--- config.mk ---
export PLATFORM = ihp-sg13g2
export DESIGN_NAME = resta_pf_seq
export DESIGN_NICKNAME = d
export VERILOG_FILES = /design/src/rtl/pf_pkg.sv /design/src/rtl/pf_round.sv /design/src/rtl/resta_pf_seq.sv
export SDC_FILE = /design/constraint.sdc
export NUM_CORES = 1
export LEC_CHECK = 0
export ABC_AREA = 1
export BUFFER_PORTS_ARGS = -buffer_cell sg13g2_buf_2
export CAP_MARGIN = 20
export CORE_MARGIN = 20
export CORE_UTILIZATION = 45
export DETAILED_ROUTE_END_ITERATION = 6
export HOLD_SLACK_MARGIN = 0.05
export MAX_ROUTING_LAYER = Metal4
export PLACE_DENSITY = 0.61
export SYNTH_ARGS = -nofsm -noshare
export SYNTH_HDL_FRONTEND = slang
export SYNTH_SLANG_ARGS = --single-unit
--- constraint.sdc ---
create_clock -name clk -period 5.57 [get_ports clk]
set_input_delay 1.3925 -clock clk [delete_from_list [all_inputs] [get_ports clk]]
set_output_delay 1.3925 -clock clk [all_outputs]
set_load 0.02 [all_outputs]
--- src/rtl/pf_pkg.sv ---
// ============================================================================
// Module  : pf_pkg
// Purpose : Shared types and constants for the sequential binary32
//           subtractor (resta_pf_seq) and its rounding stage (pf_round).
// Contents: FSM state enum, IEEE-754 field struct, format constants.
// Rev     : 1.0 - initial release
// ============================================================================
`default_nettype none

package pf_pkg;

  typedef enum logic [2:0] {
    IDLE  = 3'd0,
    ALIGN = 3'd1,
    SUB   = 3'd2,
    NORM  = 3'd3,
    ROUND = 3'd4
  } state_t;

  localparam int          BIAS      = 127;
  localparam int          EXP_MAX   = 255;
  localparam logic [31:0] QNAN      = 32'h7FC0_0000;
  // Working mantissa: {carry, hidden, frac[22:0], G, R, S}
  localparam int          WORK_W    = 28;
  // Beyond this distance the smaller operand only survives as sticky
  localparam int          ALIGN_SAT = 27;

  typedef struct packed {
    logic        sign;
    logic [7:0]  exp;
    logic [22:0] frac;
  } fp_t;

endpackage

`default_nettype wire

--- src/rtl/pf_round.sv ---
// ============================================================================
// Module  : pf_round
// Purpose : Combinational rounding / packing stage of resta_pf_seq.
//           Takes the normalised fraction, the G/R/S bits and the working
//           exponent, returns packed binary32 bits plus range flags.
// Macro   : RESTA_PF_RNE_EN - defined: round-to-nearest-even on G/R/S;
//                             undefined: truncation (G/R/S ignored).
// Ports   : sign     in   result sign
//           exp_in   in   signed working exponent (biased)
//           frac_in  in   23-bit fraction below the hidden bit
//           grs      in   {guard, round, sticky}
//           bits     out  packed {sign, exp[7:0], frac}
//           ovf      out  rounded exponent >= 255
//           unf      out  rounded exponent <= 0
// Rev     : 1.0 - initial release
// ============================================================================
`default_nettype none

module pf_round
  import pf_pkg::*;
(
  input  logic              sign,
  input  logic signed [9:0] exp_in,
  input  logic [22:0]       frac_in,
  input  logic [2:0]        grs,
  output logic [31:0]       bits,
  output logic              ovf,
  output logic              unf
);

  logic [22:0]       frac_r;
  logic signed [9:0] exp_r;

`ifdef RESTA_PF_RNE_EN
  logic        rnd_up;
  logic [23:0] sum;

  always_comb begin
    rnd_up = grs[2] & (grs[1] | grs[0] | frac_in[0]);
    sum    = {1'b0, frac_in} + {23'd0, rnd_up};
    // A carry out of the fraction means it was all ones: the fraction wraps
    // to zero and the value becomes the next power of two.
    frac_r = sum[22:0];
    exp_r  = exp_in + (sum[23] ? 10'sd1 : 10'sd0);
  end
`else
  logic unused_grs;

  assign unused_grs = ^grs;

  always_comb begin
    frac_r = frac_in;
    exp_r  = exp_in;
  end
`endif

  always_comb begin
    ovf  = (exp_r >= $signed(10'(EXP_MAX)));
    unf  = (exp_r <= 10'sd0);
    bits = {sign, exp_r[7:0], frac_r};
  end

endmodule

`default_nettype wire

--- src/rtl/resta_pf_seq.sv ---
// ============================================================================
// Module  : resta_pf_seq
// Purpose : Multi-cycle binary32 subtractor, result = A - B, start/done
//           handshake. Bit-serial alignment and normalisation shifters.
// Macro   : RESTA_PF_RNE_EN (round-to-nearest-even vs truncation, pf_round)
// Ports   : clk     in   clock, rising edge
//           rst     in   asynchronous active-high reset
//           start   in   request, sampled only in IDLE
//           A, B    in   operands, sampled with start
//           busy    out  high in every state except IDLE
//           done    out  one-cycle completion pulse
//           result  out  A - B, held until the next accepted start
// Rev     : 1.0 - initial release
// ============================================================================
`default_nettype none

module resta_pf_seq
  import pf_pkg::*;
(
  input  logic        clk,
  input  logic        rst,
  input  logic        start,
  input  logic [31:0] A,
  input  logic [31:0] B,
  output logic        busy,
  output logic        done,
  output logic [31:0] result
);

  state_t              state_q, state_d;
  logic [4:0]          cnt_q, cnt_d;
  logic [WORK_W-1:0]   x_q, x_d;
  logic [WORK_W-1:0]   y_q, y_d;
  logic signed [9:0]   exp_q, exp_d;
  logic                sign_q, sign_d;
  logic                eff_sub_q, eff_sub_d;
  logic                nan_q, nan_d;
  logic                zero_q, zero_d;
  logic                busy_q, busy_d;
  logic                done_q, done_d;
  logic [31:0]         result_q, result_d;

  // Operand preparation (used only when a start is accepted)
  fp_t         a_op, b_op;
  logic        b_sign, swap, special;
  logic [23:0] a_man, b_man, big_man, small_man;
  logic [7:0]  big_exp, small_exp, exp_diff;
  logic [4:0]  d_sat;

  always_comb begin
    a_op      = fp_t'(A);
    b_op      = fp_t'(B);
    b_sign    = ~b_op.sign;
    // Denormals flush to signed zero: hidden bit and fraction cleared
    a_man     = (a_op.exp == 8'd0) ? 24'd0 : {1'b1, a_op.frac};
    b_man     = (b_op.exp == 8'd0) ? 24'd0 : {1'b1, b_op.frac};
    special   = (a_op.exp == 8'(EXP_MAX)) || (b_op.exp == 8'(EXP_MAX));
    swap      = {b_op.exp, b_man} > {a_op.exp, a_man};
    big_exp   = swap ? b_op.exp : a_op.exp;
    small_exp = swap ? a_op.exp : b_op.exp;
    big_man   = swap ? b_man : a_man;
    small_man = swap ? a_man : b_man;
    exp_diff  = big_exp - small_exp;
    d_sat     = (exp_diff > 8'(ALIGN_SAT)) ? 5'(ALIGN_SAT) : exp_diff[4:0];
  end

  logic [31:0] rnd_bits;
  logic        rnd_ovf, rnd_unf;

  pf_round u_round (
    .sign    (sign_q),
    .exp_in  (exp_q),
    .frac_in (x_q[25:3]),
    .grs     (x_q[2:0]),
    .bits    (rnd_bits),
    .ovf     (rnd_ovf),
    .unf     (rnd_unf)
  );

  always_comb begin
    state_d   = state_q;
    cnt_d     = cnt_q;
    x_d       = x_q;
    y_d       = y_q;
    exp_d     = exp_q;
    sign_d    = sign_q;
    eff_sub_d = eff_sub_q;
    nan_d     = nan_q;
    zero_d    = zero_q;
    busy_d    = busy_q;
    done_d    = 1'b0;
    result_d  = result_q;

    case (state_q)
      IDLE: begin
        if (start) begin
          busy_d    = 1'b1;
          nan_d     = special;
          zero_d    = 1'b0;
          sign_d    = swap ? b_sign : a_op.sign;
          eff_sub_d = a_op.sign ^ b_sign;
          x_d       = {1'b0, big_man, 3'b000};
          y_d       = {1'b0, small_man, 3'b000};
          exp_d     = $signed({2'b00, big_exp});
          // Specials skip the datapath; the extra ROUND cycle keeps their
          // latency at two edges.
          cnt_d     = special ? 5'd1 : d_sat;
          state_d   = special ? ROUND : ALIGN;
        end
      end

      ALIGN: begin
        if (cnt_q != 5'd0) begin
          y_d   = {1'b0, y_q[WORK_W-1:2], y_q[1] | y_q[0]};
          cnt_d = cnt_q - 5'd1;
        end else begin
          state_d = SUB;
        end
      end

      SUB: begin
        // X >= Y in magnitude, so the subtraction never goes negative
        x_d     = eff_sub_q ? (x_q - y_q) : (x_q + y_q);
        state_d = NORM;
      end

      NORM: begin
        if (x_q[WORK_W-1]) begin
          x_d     = {1'b0, x_q[WORK_W-1:2], x_q[1] | x_q[0]};
          exp_d   = exp_q + 10'sd1;
          state_d = ROUND;
        end else if (x_q == '0) begin
          zero_d  = 1'b1;
          state_d = ROUND;
        end else if (x_q[WORK_W-2]) begin
          state_d = ROUND;
        end else begin
          x_d   = {x_q[WORK_W-2:0], 1'b0};
          exp_d = exp_q - 10'sd1;
        end
      end

      ROUND: begin
        if (cnt_q != 5'd0) begin
          cnt_d = cnt_q - 5'd1;
        end else begin
          state_d = IDLE;
          busy_d  = 1'b0;
          done_d  = 1'b1;
          if (nan_q)        result_d = QNAN;
          else if (zero_q)  result_d = 32'h0000_0000;
          else if (rnd_ovf) result_d = {sign_q, 8'hFF, 23'd0};
          else if (rnd_unf) result_d = {sign_q, 31'd0};
          else              result_d = rnd_bits;
        end
      end

      default: begin
        state_d = IDLE;
        busy_d  = 1'b0;
      end
    endcase
  end

  always_ff @(posedge clk or posedge rst) begin
    if (rst) begin
      state_q   <= IDLE;
      cnt_q     <= 5'd0;
      x_q       <= '0;
      y_q       <= '0;
      exp_q     <= 10'sd0;
      sign_q    <= 1'b0;
      eff_sub_q <= 1'b0;
      nan_q     <= 1'b0;
      zero_q    <= 1'b0;
      busy_q    <= 1'b0;
      done_q    <= 1'b0;
      result_q  <= 32'h0000_0000;
    end else begin
      state_q   <= state_d;
      cnt_q     <= cnt_d;
      x_q       <= x_d;
      y_q       <= y_d;
      exp_q     <= exp_d;
      sign_q    <= sign_d;
      eff_sub_q <= eff_sub_d;
      nan_q     <= nan_d;
      zero_q    <= zero_d;
      busy_q    <= busy_d;
      done_q    <= done_d;
      result_q  <= result_d;
    end
  end

  assign busy   = busy_q;
  assign done   = done_q;
  assign result = result_q;

endmodule

`default_nettype wire

# After elaboration in Yosys (flattened, before gate mapping)
# Cells that the tools add are included.
totals:
  ff_bits: 112
  latchBits: 0
  ram_bits: 0
  mem_bits_ro: 0
  in_bits: 67
  n_memories: 0
classes:
  addsub: 6
  multipliers: 0
  n_div: 0
  magnitude_cmp: 4
  n_eq_ne: 16
  n_shift: 0
  n_mux: 47
  bitwise: 6
  n_reduce_logical: 23
ops:
  columns: ["op", "n"]
  rows:
  - ["$mux 28", 4]
  - ["$mux 24", 4]
  - ["$pmux 28 s3", 1]
  - ["$mux 27", 3]
  - ["$mux 32", 2]
  - ["$mux 31", 2]
  - ["$pmux 28 s2", 1]
  - ["$mux 10", 4]
  - ["$gt 32x32->1", 1]
  - ["$add 28x28->28", 1]
  - ["$logic_not 28->1", 1]
  - ["$sub 28x28->28", 1]
  - ["$mux 3", 7]
  - ["$mux 5", 4]
  - ["$pmux 10 s2", 1]
  - ["$eq 8x8->1 const B", 2]
  - ["$logic_not 8->1", 2]
  - ["$mux 8", 2]
  - ["$reduce_and 4->1", 4]
  - ["$pmux 3 s5", 1]
  - ["$ne 2x2->1 const B", 6]
  - ["$reduce_and 3->1", 4]
  - ["$add 10x2->10 const B", 1]
  - ["$ge 10x9->1 const B", 1]
  - ["other kinds (26)", 42]

# Logic depth before layout (Yosys ltp)
# Gate-level depths: netlist of the first run.
logic_depth:
  depth_word: 10
  ltp_mapped: 35

# Cells and area by module
# A second synthesis of the first run with hierarchy kept.
hier_totals:
  hier_cells: 1484
  area_unflattened_um2: 16878.5
modules_own_cells:
  columns: ["module", "instances", "cells_each", "area_each_um2", "seq_area_each_um2"]
  rows:
  - ["resta_pf_seq", 1, 1433, 16493.8, 5437.8]
  - ["pf_round", 1, 51, 384.7, 0.0]

# Least setup slack after synthesis of the first run
# OpenSTA, ideal clock, no wires.
synth_timing:
  path_kind: "input to register"
  start: "in B[25]"
  end: "reg cnt_q[2]"
  arrival_time_ns: 3.632
  t_required_ns: 5.450
  setup_slack_ns: 1.818
  cell_stages: 27
  path_cell_list: "inv_1 nand4_1 inv_1 nand2_2 buf_4 buf_4 nand2_1 inv_1 a22oi_1 nand2_1 nor4_1 and2_1 o21ai_1 nand2_1 nand2_2 buf_2 o21ai_1 nand3_1 nand3_1 nand2_2 nor2_1 nor2_2 o21ai_1 nand3_1 nor3_1 nor2b_1 nor2_1"
synth_via:
  elab_chain_len: 10
synth_rtl:
  columns: ["item", "line", "text"]
  rows:
  - ["start, declared", "resta_pf_seq.sv:24", "input logic [31:0] B,"]
  - ["$logic_not 8->1", "resta_pf_seq.sv:56", "b_man = (b_op.exp == 8'd0) ? 24'd0 : {1'b1, b_op.frac};"]
  - ["$mux 24", "resta_pf_seq.sv:56", null]
  - ["$gt 32x32->1", "resta_pf_seq.sv:58", "swap = {b_op.exp, b_man} > {a_op.exp, a_man};"]
  - ["$mux 8 (on tied branches)", "resta_pf_seq.sv:59, resta_pf_seq.sv:60", null]
  - ["$sub 8x8->8", "resta_pf_seq.sv:63", "exp_diff = big_exp - small_exp;"]
  - ["$gt 8x5->1", "resta_pf_seq.sv:64", "d_sat = (exp_diff > 8'(ALIGN_SAT)) ? 5'(ALIGN_SAT) : exp_diff[4:0];"]
  - ["$mux 5", "resta_pf_seq.sv:64", null]
  - ["$mux 5 (*)", "resta_pf_seq.sv:107", "cnt_d = special ? 5'd1 : d_sat;"]
  - ["$mux 5 (*)", "resta_pf_seq.sv:96", "if (start) begin"]
  - ["$pmux 5 s2 (*)", "resta_pf_seq.sv:94", "case (state_q)"]
  - ["end signal, assigned", "resta_pf_seq.sv:181", "cnt_q <= cnt_d;"]
  - ["end, declared", "resta_pf_seq.sv:31", "logic [4:0] cnt_q, cnt_d;"]
# Every way passes the cells marked *; elsewhere a longest branch is shown, timed or not. The select of a mux whose other input is x is not followed.
# A chain may end at the register's enable or synchronous reset.

# Final worst setup path of the first run
# Same ends and word-level chain as after synthesis.

==> results of run 1 <==
==> layout make-up <==
cell class | count | area (um^2)
Timing Repair Buffer | 192 | 1580
Inverter | 206 | 1130
Sequential cell | 111 | 5440
Clock inverter | 1 | 5.44
Clock buffer | 17 | 749
Fill cell | 2235 | 17100
Multi-Input combinational cell | 1037 | 9400
==> per-layer routing <==
| layer | part of all wire (%) | vias up |
|---|---|---|
| Metal1 | - | 5063 |
| Metal2 | 46 | 4277 |
| Metal3 | 52 | 135 |
| Metal4 | 2.0 | 0 |
| Metal5 | 0 | - |
==> registers in the layout, summed over array words and instances, names as in the netlist, 3 cells and up <==
signal and count:
result 32, x_q 28, y_q 27, exp_q 10, cnt_q 5, state_q 3
==> cell usage after synthesis <==
cell / number
inv_1: 202
nor2_1: 134
or2_1: 1
xor2_1: 11
xnor2_1: 39
nand3b_1: 21
o21ai_1: 163
nor2b_1: 16
nor3_1: 33
a21oi_2: 3
nand2b_1: 28
inv_4: 1
buf_4: 4
dfrbpq_1: 111
nor4_1: 14
inv_2: 3
nand3_1: 72
nor3_2: 1
nor2_2: 10
a21o_1: 4
a22oi_1: 78
nand2_1: 243
a21oi_1: 119
nand2b_2: 2
and3_1: 4
buf_2: 4
a221oi_1: 3
nand4_1: 13
mux2_1: 1
nand2_2: 15
and2_1: 9
buf_1: 63
==> worst max-delay path, delay by kind of cell <==
kind | cells | cell delay (ns)
AOI/OAI and AO/OA | 3 | 0.29
buffers and inverters | 11 | 1.09
and+or+nand+nor | 24 | 1.90
==> power breakdown <==
| group | internal [uW] | switching (uW) | total, uW |
|---|---|---|---|
| Sequential | 1510 | 195 | 1700 |
| Combinational | 878 | 1520 | 2400 |
| Clock | 430 | 231 | 662 |
==> cells by family after synthesis <==
| group | count (synthesis) | share of synthesized area (%) |
|---|---|---|
| multiplexers | 1 | 0.110 |
| AND/OR/NAND/NOR | 616 | 30.9 |
| XOR/XNOR | 50 | 4.39 |
| flip-flops | 111 | 32.9 |
| buffers and inverters | 277 | 10.2 |
| AO/OA/AOI/OAI | 370 | 21.4 |
==> layout by cell type, fill, tap and decap left out, types with 72 or more instances in the layout <==
cell,count
nand3_1,72
inv_1,203
buf_1,91
o21ai_1,163
dfrbpq_1,111
buf_2,101
a21oi_1,119
nor2_1,134
nand2_1,243
a22oi_1,78
==> final timing paths <==
path,endpoint,cells past startpoint
setup / recovery,cnt_q[2],38
hold / removal,result[31],2
setup reg to reg,x_q[27],26
hold reg to reg,result[31],2
max in group asynchronous,y_q[7],5
min in group asynchronous,result[15],3
==> stage by stage <==
step           hold slack [ns]  power (uW)  setup WS, ns  area (um^2)  utilization [%]
3_3_place_gp             0.280        4050         0.915        17500             49.6
3_5_place_dp             0.280        4070         0.783        17500             49.6
5_1_grt                  0.299        5140         0.580        18300             51.7
6_report                 0.284        4760          1.03        18300             51.7
4_1_cts                  0.290        4750          1.09        18300             51.7
2_1_floorplan            0.277        3490          1.82        16500                -
==> reports/results.txt, run 1 <==
Die width: 232 um
# IOs: 101
Max-cap violation count: 0
Cts hold-fix bufs: 0
Metal4 Use GR: 0%
Startpoint types: input pin
Post-Syn Area: 16500 um^2
Avg Cell Area, Syn: 11.6 um^2
Worst stage delay on the critical path: 0.16 ns
Yosys warnings: 1
Setup TNS: 0 ns
Net Count, Synth: 1492
Post-CTS setup buffer count: 0
Hold WC Path Type: reg -> reg
Failing checks: fanout limit
Worst Path Max Fanout: 8
Max frequency: 0.220 GHz
Post-route ant nets: 0
Die ar.: 53600 um^2
Metal4 routed WL: 779 um
Worst-margin pin slew: 0.498 ns
Post-route DRC violation count: 0
Placed cell count: 1546
Sequential area share after synthesis: 32.9%
Synth top area share: 32.9%
Metal3 WL: 19700 um
Hold Crit Start: result[31]
DP Wirelength: 31600 um
Num CTS Buffers: 17
Final Hold Fails: 0
WL Metal2: 17500 um
Share of cells above drive strength 1: 9.78%
Worst slew margin: 80.2%
Die Height: 232 um
GP Congestion: 0.680
Initial Utilization: 46.7%
Vias per cell: 6.06
Leak Pwr: 1.13 uW
Gate count of the mapped netlist: 1425
Clock buffer depth: 2
Synth area leaders: dfrbpq_1 (33%), nand2_1 (11%), o21ai_1 (9.0%)
Yosys cell types: 32
Global Route Metal3 Usage: 17.5%
Clock root buffer: buf_8
Clk Latency, worst-skew pair: 0.30 ns
Critical path capture point type: flip-flop
FF-to-FF setup slack: 2.44 ns
FF-to-FF Start: y_q[0]
Final Routed Wirelength: 38000 um
Nets@finish: 1632
GRT Overall Usage: 12.9%
Arr. time, crit path: 4.72 ns
Number of global-route vias before repair: 9776
Number of DRC markers in iteration 0: 420
Final worst path period share: 81.5%
Max-fanout violation count: 1
Status: finished with violations
CTS tree: built
Final min period: 4.54 ns
H-tree levels: 4
First-pass GRT wire length: 59700 um
Largest net degree at the start of global routing: 17
Slew Limit Fails: 0
Well tap count: 0
DRT Pass-1 Iters: 4
Initial antenna violation count: 0
Metal2 Use GR: 20.0%
Gr ovfl total: 0
RSZ-0062 raised after global routing: no
Routed vias: 9475
Worst Skew: 0.00538 ns
Final setup violation count: 0
DR WL/cell: 24.3 um
Peak VDD IR: 6760 uV
Pwr/cell area: 260 nW/um^2
Finished Layout Cells: 1564
Inserted Diodes: 0
Worst-path clk slew: 0.03 ns
Layout overhead on the synthesized area: 10.8%
I/O Buffers: 100
Core area: 35400 um^2
Setup CP Type: in -> reg
#FFs+latches synth: 111
Synth area leader: dfrbpq_1
Row cnt: 49
Worst EP required: 5.75 ns
CTS sink cnt: 111
CTS-repair resized insts: 0
Most crowded layer after global routing: Metal2
Slowest cell on crit path: buf_1
Setup crit start: B[25]
Power figures use the tool's default switching activity.
==> run 2, diff against run 1 <==
--- a/config.mk
+++ b/config.mk
@@ -5,7 +5,7 @@
 export SDC_FILE = /design/constraint.sdc
 export NUM_CORES = 1
 export LEC_CHECK = 0
-export ABC_AREA = 1
+export ABC_AREA = 0
 export BUFFER_PORTS_ARGS = -buffer_cell sg13g2_buf_2
 export CAP_MARGIN = 20
 export CORE_MARGIN = 20
@@ -13,7 +13,7 @@
 export DETAILED_ROUTE_END_ITERATION = 6
 export HOLD_SLACK_MARGIN = 0.05
 export MAX_ROUTING_LAYER = Metal4
-export PLACE_DENSITY = 0.61
+export PLACE_DENSITY = 0.6
 export SYNTH_ARGS = -nofsm -noshare
 export SYNTH_HDL_FRONTEND = slang
 export SYNTH_SLANG_ARGS = --single-unit
==> constraint.sdc (replaced) <==
create_clock -name clk -period 4.7 [get_ports clk]
set_input_delay 1.175 -clock clk [delete_from_list [all_inputs] [get_ports clk]]
set_output_delay 1.175 -clock clk [all_outputs]
set_load 0.02 [all_outputs]
==> reports/results.txt, run 2 <==
Inserted Diodes: 0 (unchanged)
Slowest cell on crit path: nor4_1
Metal3 WL: 22700 um (+15%)
GP Congestion: 0.681 (+0.16%)
Vias per cell: 6.62 (+9.3%)
Post-route DRC violation count: 0 (unchanged)
Area of the multi-input gates: 11800 um^2 (+26%)
Sequential area share after synthesis: 28.4% (-4.5 points)
Max-cap violation count: 0 (unchanged)
Max-fanout violation count: 1 (unchanged)
Sequential Power Share: 33.2% (-2.5 points)
Most frequent CP cell: a21o_1
Slew Limit Fails: 0 (unchanged)
GRT Overall Usage: 13.6% (+0.70 points)
# IOs: 101 (unchanged)
Worst-path clk slew: 0.03 ns (about the same)
DR WL/cell: 27.7 um (+14%)
Number of DRC markers in iteration 0: 623 (+48%)
Gr ovfl total: 0 (unchanged)
RSZ-0062 raised after global routing: no
Share of cells above drive strength 1: 7.52% (-2.3 points)
Synth top cells by count: o21ai_1 (208), nand2_1 (164), nor2_1 (140)
First-pass GRT wire length: 71200 um (+19%)
Buf/Inv on CP: 5 (-6)
Worst Path Max Fanout: 8 (unchanged)
Clock buffer depth: 2 (unchanged)
Worst Skew: 0.00487 ns (-0.000511 ns)
Worst stage delay on the critical path: 0.31 ns (+0.15 ns)
Setup CP Type: in -> reg
Post-layout util: 49.6% (-2.1 points)
Die ar.: 60600 um^2 (+13%)
Largest register FFs: 32 (unchanged)
Core area: 41300 um^2 (+17%)
Largest net degree at the start of global routing: 17 (unchanged)
Setup TNS: 0 ns (unchanged)
DP Wirelength: 37600 um (+19%)
Final Routed Wirelength: 46100 um (+21%)
Clock root buffer: buf_8
Nets@finish: 1730 (+6.0%)
WL Metal2: 21600 um (+23%)
Psw: 2670 uW (+37%)
Net Count, Synth: 1618 (+8.4%)
#FFs+latches synth: 111 (unchanged)
Clk pwr share: 12.7% (-1.2 points)
H-tree levels: 4 (unchanged)
Yosys warnings: 1 (unchanged)
Post-CTS setup buffer count: 0 (unchanged)
Hold slack final: 0.282 ns (-0.00216 ns)
Leak Pwr: 1.39 uW (+23%)
Well tap count: 0 (unchanged)
Initial antenna violation count: 0 (unchanged)
Post-synth top flop: dfrbpq_1
Slack of the critical path: 0.554 ns (-0.475 ns)
Failing checks: fanout limit
Final min period: 4.15 ns
Startpoint types: input pin
Storage cell area: 5440 um^2 (unchanged)
Worst slew margin: 74.0% (-6.1 points)
Clk Latency, worst-skew pair: 0.30 ns (about the same)
P_int: 3580 uW (+27%)
Yosys cell types: 33 (+3.1%)
Die width: 246 um (+6.3%)
Die Height: 246 um (+6.3%)
I/O Buffers: 100 (unchanged)
Arr. time, crit path: 4.33 ns (-0.39 ns)
Status: finished with violations
Overall power: 6250 uW (+31%)
CTS sink cnt: 111 (unchanged)
CTS tree: built
Final setup violation count: 0 (unchanged)
Row cnt: 53 (+8.2%)
Critical path capture point type: flip-flop
Num CTS Buffers: 17 (unchanged)
Layout overhead on the synthesized area: 6.98%
Gate count of the mapped netlist: 1551 (+8.8%)
WP depth: 22 (-42%)
Fill cells: 2526 (+13%)
Post-route ant nets: 0 (unchanged)
Initial Utilization: 46.4% (-0.32 points)
Combinational cell fraction of total power: 54.1% (+3.7 points)
DRT Pass-1 Iters: 4 (unchanged)
Pwr/cell area: 305 nW/um^2 (+17%)
Peak VDD IR: 8370 uV (+24%)
Synth area leaders: dfrbpq_1 (28%), o21ai_1 (9.9%), a21oi_1 (6.6%)
Worst-margin pin slew: 0.651 ns (+0.154 ns)
Synth top area share: 28.4% (-4.5 points)
Routed vias: 11000 (+16%)
Post-Syn Area: 19100 um^2 (+16%)
Worst EP required: 4.89 ns (-0.86 ns)
R2r worst-path depth: 19 (-27%)
Max frequency: 0.241 GHz
WHS Path Cells: 2 (unchanged)
Delay-heaviest family, CP: compound AO/OA/AOI/OAI gates
Switching share of total power: 42.7% (+1.8 points)
Final worst path period share: 88.2%
Metal4 routed WL: 1750 um (+130%)
Most numerous cell in the Yosys netlist: o21ai_1
Commonest cells after routing, fill and taps aside: o21ai_1 (208), nand2_1 (164), buf_1 (142)
Worst path cell trace: buf_2 > or4_1 > or2_1 > buf_1 > a21oi_1 > a21o_1 > a221oi_1 > inv_1 > nor4_1 > o21ai_1 > a21o_1 > nand4_1 > and2_1 > buf_1 > buf_1 > nand3_1 > o21ai_1 > a22oi_1 > a21o_1 > a221oi_1 > a221oi_1 > a21o_1
Hold WC Path Type: reg -> reg
Post-place setup slack: 0.272 ns (-0.511 ns)
Number of global-route vias before repair: 11000 (+12%)
Synth area leader: dfrbpq_1
Most common cell after layout, fill and taps aside: o21ai_1
CTS-repair resized insts: 0 (unchanged)
Final Hold Fails: 0 (unchanged)
Avg Cell Area, Syn: 12.3 um^2 (+6.4%)
Cts hold-fix bufs: 0 (unchanged)
[run 2: cell type report]
class / instances / area share, %
clock buffers: 17 / 3.66
flip-flops and latches: 111 / 26.6
inverters: 97 / 2.58
multi-input cells: 1193 / 57.6
repair buffers: 243 / 9.51
clock inverters: 1 / 0.0266
[run 2: kinds of logic after synthesis]
group	count (synthesis)	share of synthesized area, %
and+or+nand+nor	589	26.5
muxes	49	4.65
buffers and inverters	247	9.91
DFF	111	28.4
AOI/OAI and AO/OA	482	25.0
xor gates and xnor gates	73	5.54
[run 2: worst paths after layout]
| kind | startpoint | to | slack (ns) |
|---|---|---|---|
| setup reg to reg | y_q[1] | x_q[27] | 0.98 |
| hold / removal | result[28] | result[28] | 0.28 |
| setup / recovery | B[27] | cnt_q[3] | 0.55 |
| max in group asynchronous | rst | cnt_q[1] | 2.64 |
| hold reg to reg | result[28] | result[28] | 0.28 |
| min in group asynchronous | rst | exp_q[7] | 1.26 |
[run 2: power by group through the flow]
stage          clock, uW  sequential, uW  combinational (uW)
2_1_floorplan          0            1930                2760
3_3_place_gp           0            2080                3290
3_5_place_dp           0            2090                3330
4_1_cts              807            2070                3350
5_1_grt              841            2120                3760
6_report             794            2080                3380
[run 2: per-layer routing]
metal   vias to the layer above  share of wire, %  GRT usage (%)
Metal1                     5665                 -              -
Metal2                     5053                47           22.2
Metal3                      283                49           17.4
Metal4                        0               3.8          0.236
Metal5                        -                 0              -
[run 2: through the flow]
step,area [um^2],cells
global route,20500,1662
floorplan,19100,1551
CTS,20500,1662
detailed placement,19700,1644
finish,20500,1662
global placement,19700,1644
[run 2: tightest hold or removal path, stage by stage, from the launching register on]
cell and delay (ns):
dfrbpq_1 0.18, nand2_1 0.03, o21ai_1 0.04
==> run 3, diff against run 2 <==
--- a/config.mk
+++ b/config.mk
@@ -14,6 +14,7 @@
 export HOLD_SLACK_MARGIN = 0.05
 export MAX_ROUTING_LAYER = Metal4
 export PLACE_DENSITY = 0.6
+export RECOVER_POWER = 100
 export SYNTH_ARGS = -nofsm -noshare
 export SYNTH_HDL_FRONTEND = slang
 export SYNTH_SLANG_ARGS = --single-unit
==> reports/results.txt, run 3 (synthesized netlist as in run 2, its figures left out) <==
Clk Latency, worst-skew pair: 0.30 ns (about the same)
Post-route ant nets: 0 (unchanged)
FF-to-FF setup slack: 0.63 ns (-0.35 ns)
Worst path cell trace: buf_1 > or4_1 > or2_1 > buf_1 > a21oi_1 > a21o_1 > a221oi_1 > inv_1 > nor4_1 > o21ai_1 > a21o_1 > nand4_1 > and2_1 > buf_1 > buf_1 > nand3_1 > o21ai_1 > a22oi_1 > a21o_1 > a221oi_1 > a221oi_1 > a21o_1
Die width: 246 um (unchanged)
P_int: 3560 uW (-0.44%)
Inserted Diodes: 0 (unchanged)
Status: finished with violations
Share of cells above drive strength 1: 5.11% (-2.4 points)
Clock buffer depth: 2 (unchanged)
Final setup violation count: 0 (unchanged)
Row cnt: 53 (unchanged)
Setup TNS: 0 ns (unchanged)
Final Hold Fails: 0 (unchanged)
Sequential Power Share: 33.3% (about the same)
Failing checks: fanout limit
CTS sink cnt: 111 (unchanged)
DR WL/cell: 27.6 um (-0.27%)
Peak VDD IR: 8350 uV (-0.13%)
FF-to-FF Start: y_q[1]
Largest register FFs: 32 (unchanged)
Setup CP Type: in -> reg
FF-to-FF End: x_q[27]
Slowest cell on crit path: nor4_1
Arr. time, crit path: 4.40 ns (+0.07 ns)
Worst slew margin: 75.4% (+1.4 points)
CP endpoint: cnt_q[3]
Initial Utilization: 46.4% (unchanged)
Die Height: 246 um (unchanged)
Worst EP required: 4.89 ns (about the same)
Core area: 41300 um^2 (unchanged)
Slew Limit Fails: 0 (unchanged)
Final Routed Wirelength: 45900 um (-0.27%)
Worst Skew: 0.00511 ns (+0.000240 ns)
Fill cells: 2535 (+0.36%)
Largest net degree at the start of global routing: 17 (unchanged)
Finished Layout Cells: 1662 (unchanged)
CTS-repair resized insts: 0 (unchanged)
CTS tree: built
H-tree levels: 4 (unchanged)
Die ar.: 60600 um^2 (unchanged)
Pwr/cell area: 306 nW/um^2 (+0.18%)
Max-fanout violation count: 1 (unchanged)
GP Congestion: 0.681 (unchanged)
Final min period: 4.21 ns (+0.0647 ns)
Initial antenna violation count: 0 (unchanged)
Worst-margin pin slew: 0.617 ns (-0.0346 ns)
Max-cap violation count: 0 (unchanged)
Well tap count: 0 (unchanged)
Worst-path clk slew: 0.03 ns (about the same)
Cts hold-fix bufs: 0 (unchanged)
Post-CTS setup buffer count: 0 (unchanged)
Worst Path Max Fanout: 8 (unchanged)
GRT Overall Usage: 13.6% (unchanged)
Leak Pwr: 1.39 uW (+0.12%)
Layout overhead on the synthesized area: 6.51%
Setup crit start: B[29]
Routed vias: 11000 (+0.24%)
Number of global-route vias before repair: 11000 (unchanged)
Startpoint types: input pin
RSZ-0062 raised after global routing: no
DRT Pass-1 Iters: 4 (unchanged)
Hold WC Path Type: reg -> reg
Commonest cells after routing, fill and taps aside: o21ai_1 (208), buf_1 (180), nand2_1 (164)
Num CTS Buffers: 17 (unchanged)
Critical path capture point type: flip-flop
Most common cell after layout, fill and taps aside: o21ai_1
Placed cell count: 1644 (unchanged)
I/O Buffers: 100 (unchanged)
Combinational cell fraction of total power: 53.9% (-0.2 points)
Psw: 2660 uW (about the same)
Max frequency: 0.238 GHz (-1.5%)
Number of DRC markers in iteration 0: 651 (+4.5%)
R2r worst-path depth: 19 (unchanged)
First-pass GRT wire length: 71200 um (unchanged)
# IOs: 101 (unchanged)
Final worst path period share: 89.6% (+1.4 points)
Clock root buffer: buf_8
Clk pwr share: 12.8% (about the same)
Worst stage delay on the critical path: 0.32 ns (about the same)
Gr ovfl total: 0 (unchanged)
Vias per cell: 6.63 (+0.24%)
Nets@finish: 1730 (unchanged)
DP Wirelength: 37600 um (unchanged)
Post-route DRC violation count: 0 (unchanged)
Switching share of total power: 42.8% (+0.10 points)
==> run 3: metal layers <==
layer   track usage, %  vias up  routed length [um]
Metal1               -     5670                   -
Metal2            22.2     5077               21500
Metal3            17.4      280               22700
Metal4           0.236        0                1730
Metal5               -        -                   0
==> run 3: cell type report <==
cell class | instances | area [um^2] | share of cell area, %
multi-input combinational | 1193 | 11800 | 57.8
inverter | 97 | 528 | 2.59
clock inverter | 1 | 5.44 | 0.0267
sequential | 111 | 5440 | 26.7
timing repair buffer | 243 | 1880 | 9.22
clock buffer | 17 | 749 | 3.68
==> run 3: per-stage QoR <==
step	setup WS (ns)	hold slack, ns	power, uW	cell area, um^2	util, %
after global routing	0.199	0.301	6690	20400	49.4
final	0.490	0.280	6230	20400	49.4
after floorplan	0.912	0.262	4690	19100	-
after global placement	0.380	0.277	5370	19700	47.8
after detailed placement	0.272	0.276	5410	19700	47.8
after CTS	0.595	0.286	6230	20500	49.6
==> run 3: worst min-delay path by stage <==
stage | startpoint | endpoint | cells past startpoint
after detailed placement | result[27] | result[27] | 2
after CTS | result[27] | result[27] | 2
after global placement | result[22] | result[22] | 2
after floorplan | sign_q | sign_q | 2
after global routing | result[29] | result[29] | 2
final | result[27] | result[27] | 2
==> run 3: power by group through the flow <==
stage                     clock network [uW]  logic (uW)  registers [uW]
after floorplan                            0        2760            1930
after global routing                     841        3740            2110
after detailed placement                   0        3330            2090
after CTS                                807        3350            2070
after global placement                     0        3290            2080
final                                    795        3360            2070
==> run 3: critical path, delay by kind of cell <==
kind / cells / cell delay (ns)
compound gates: 11 / 1.40
buf+inv: 5 / 0.73
simple gates: 6 / 1.07
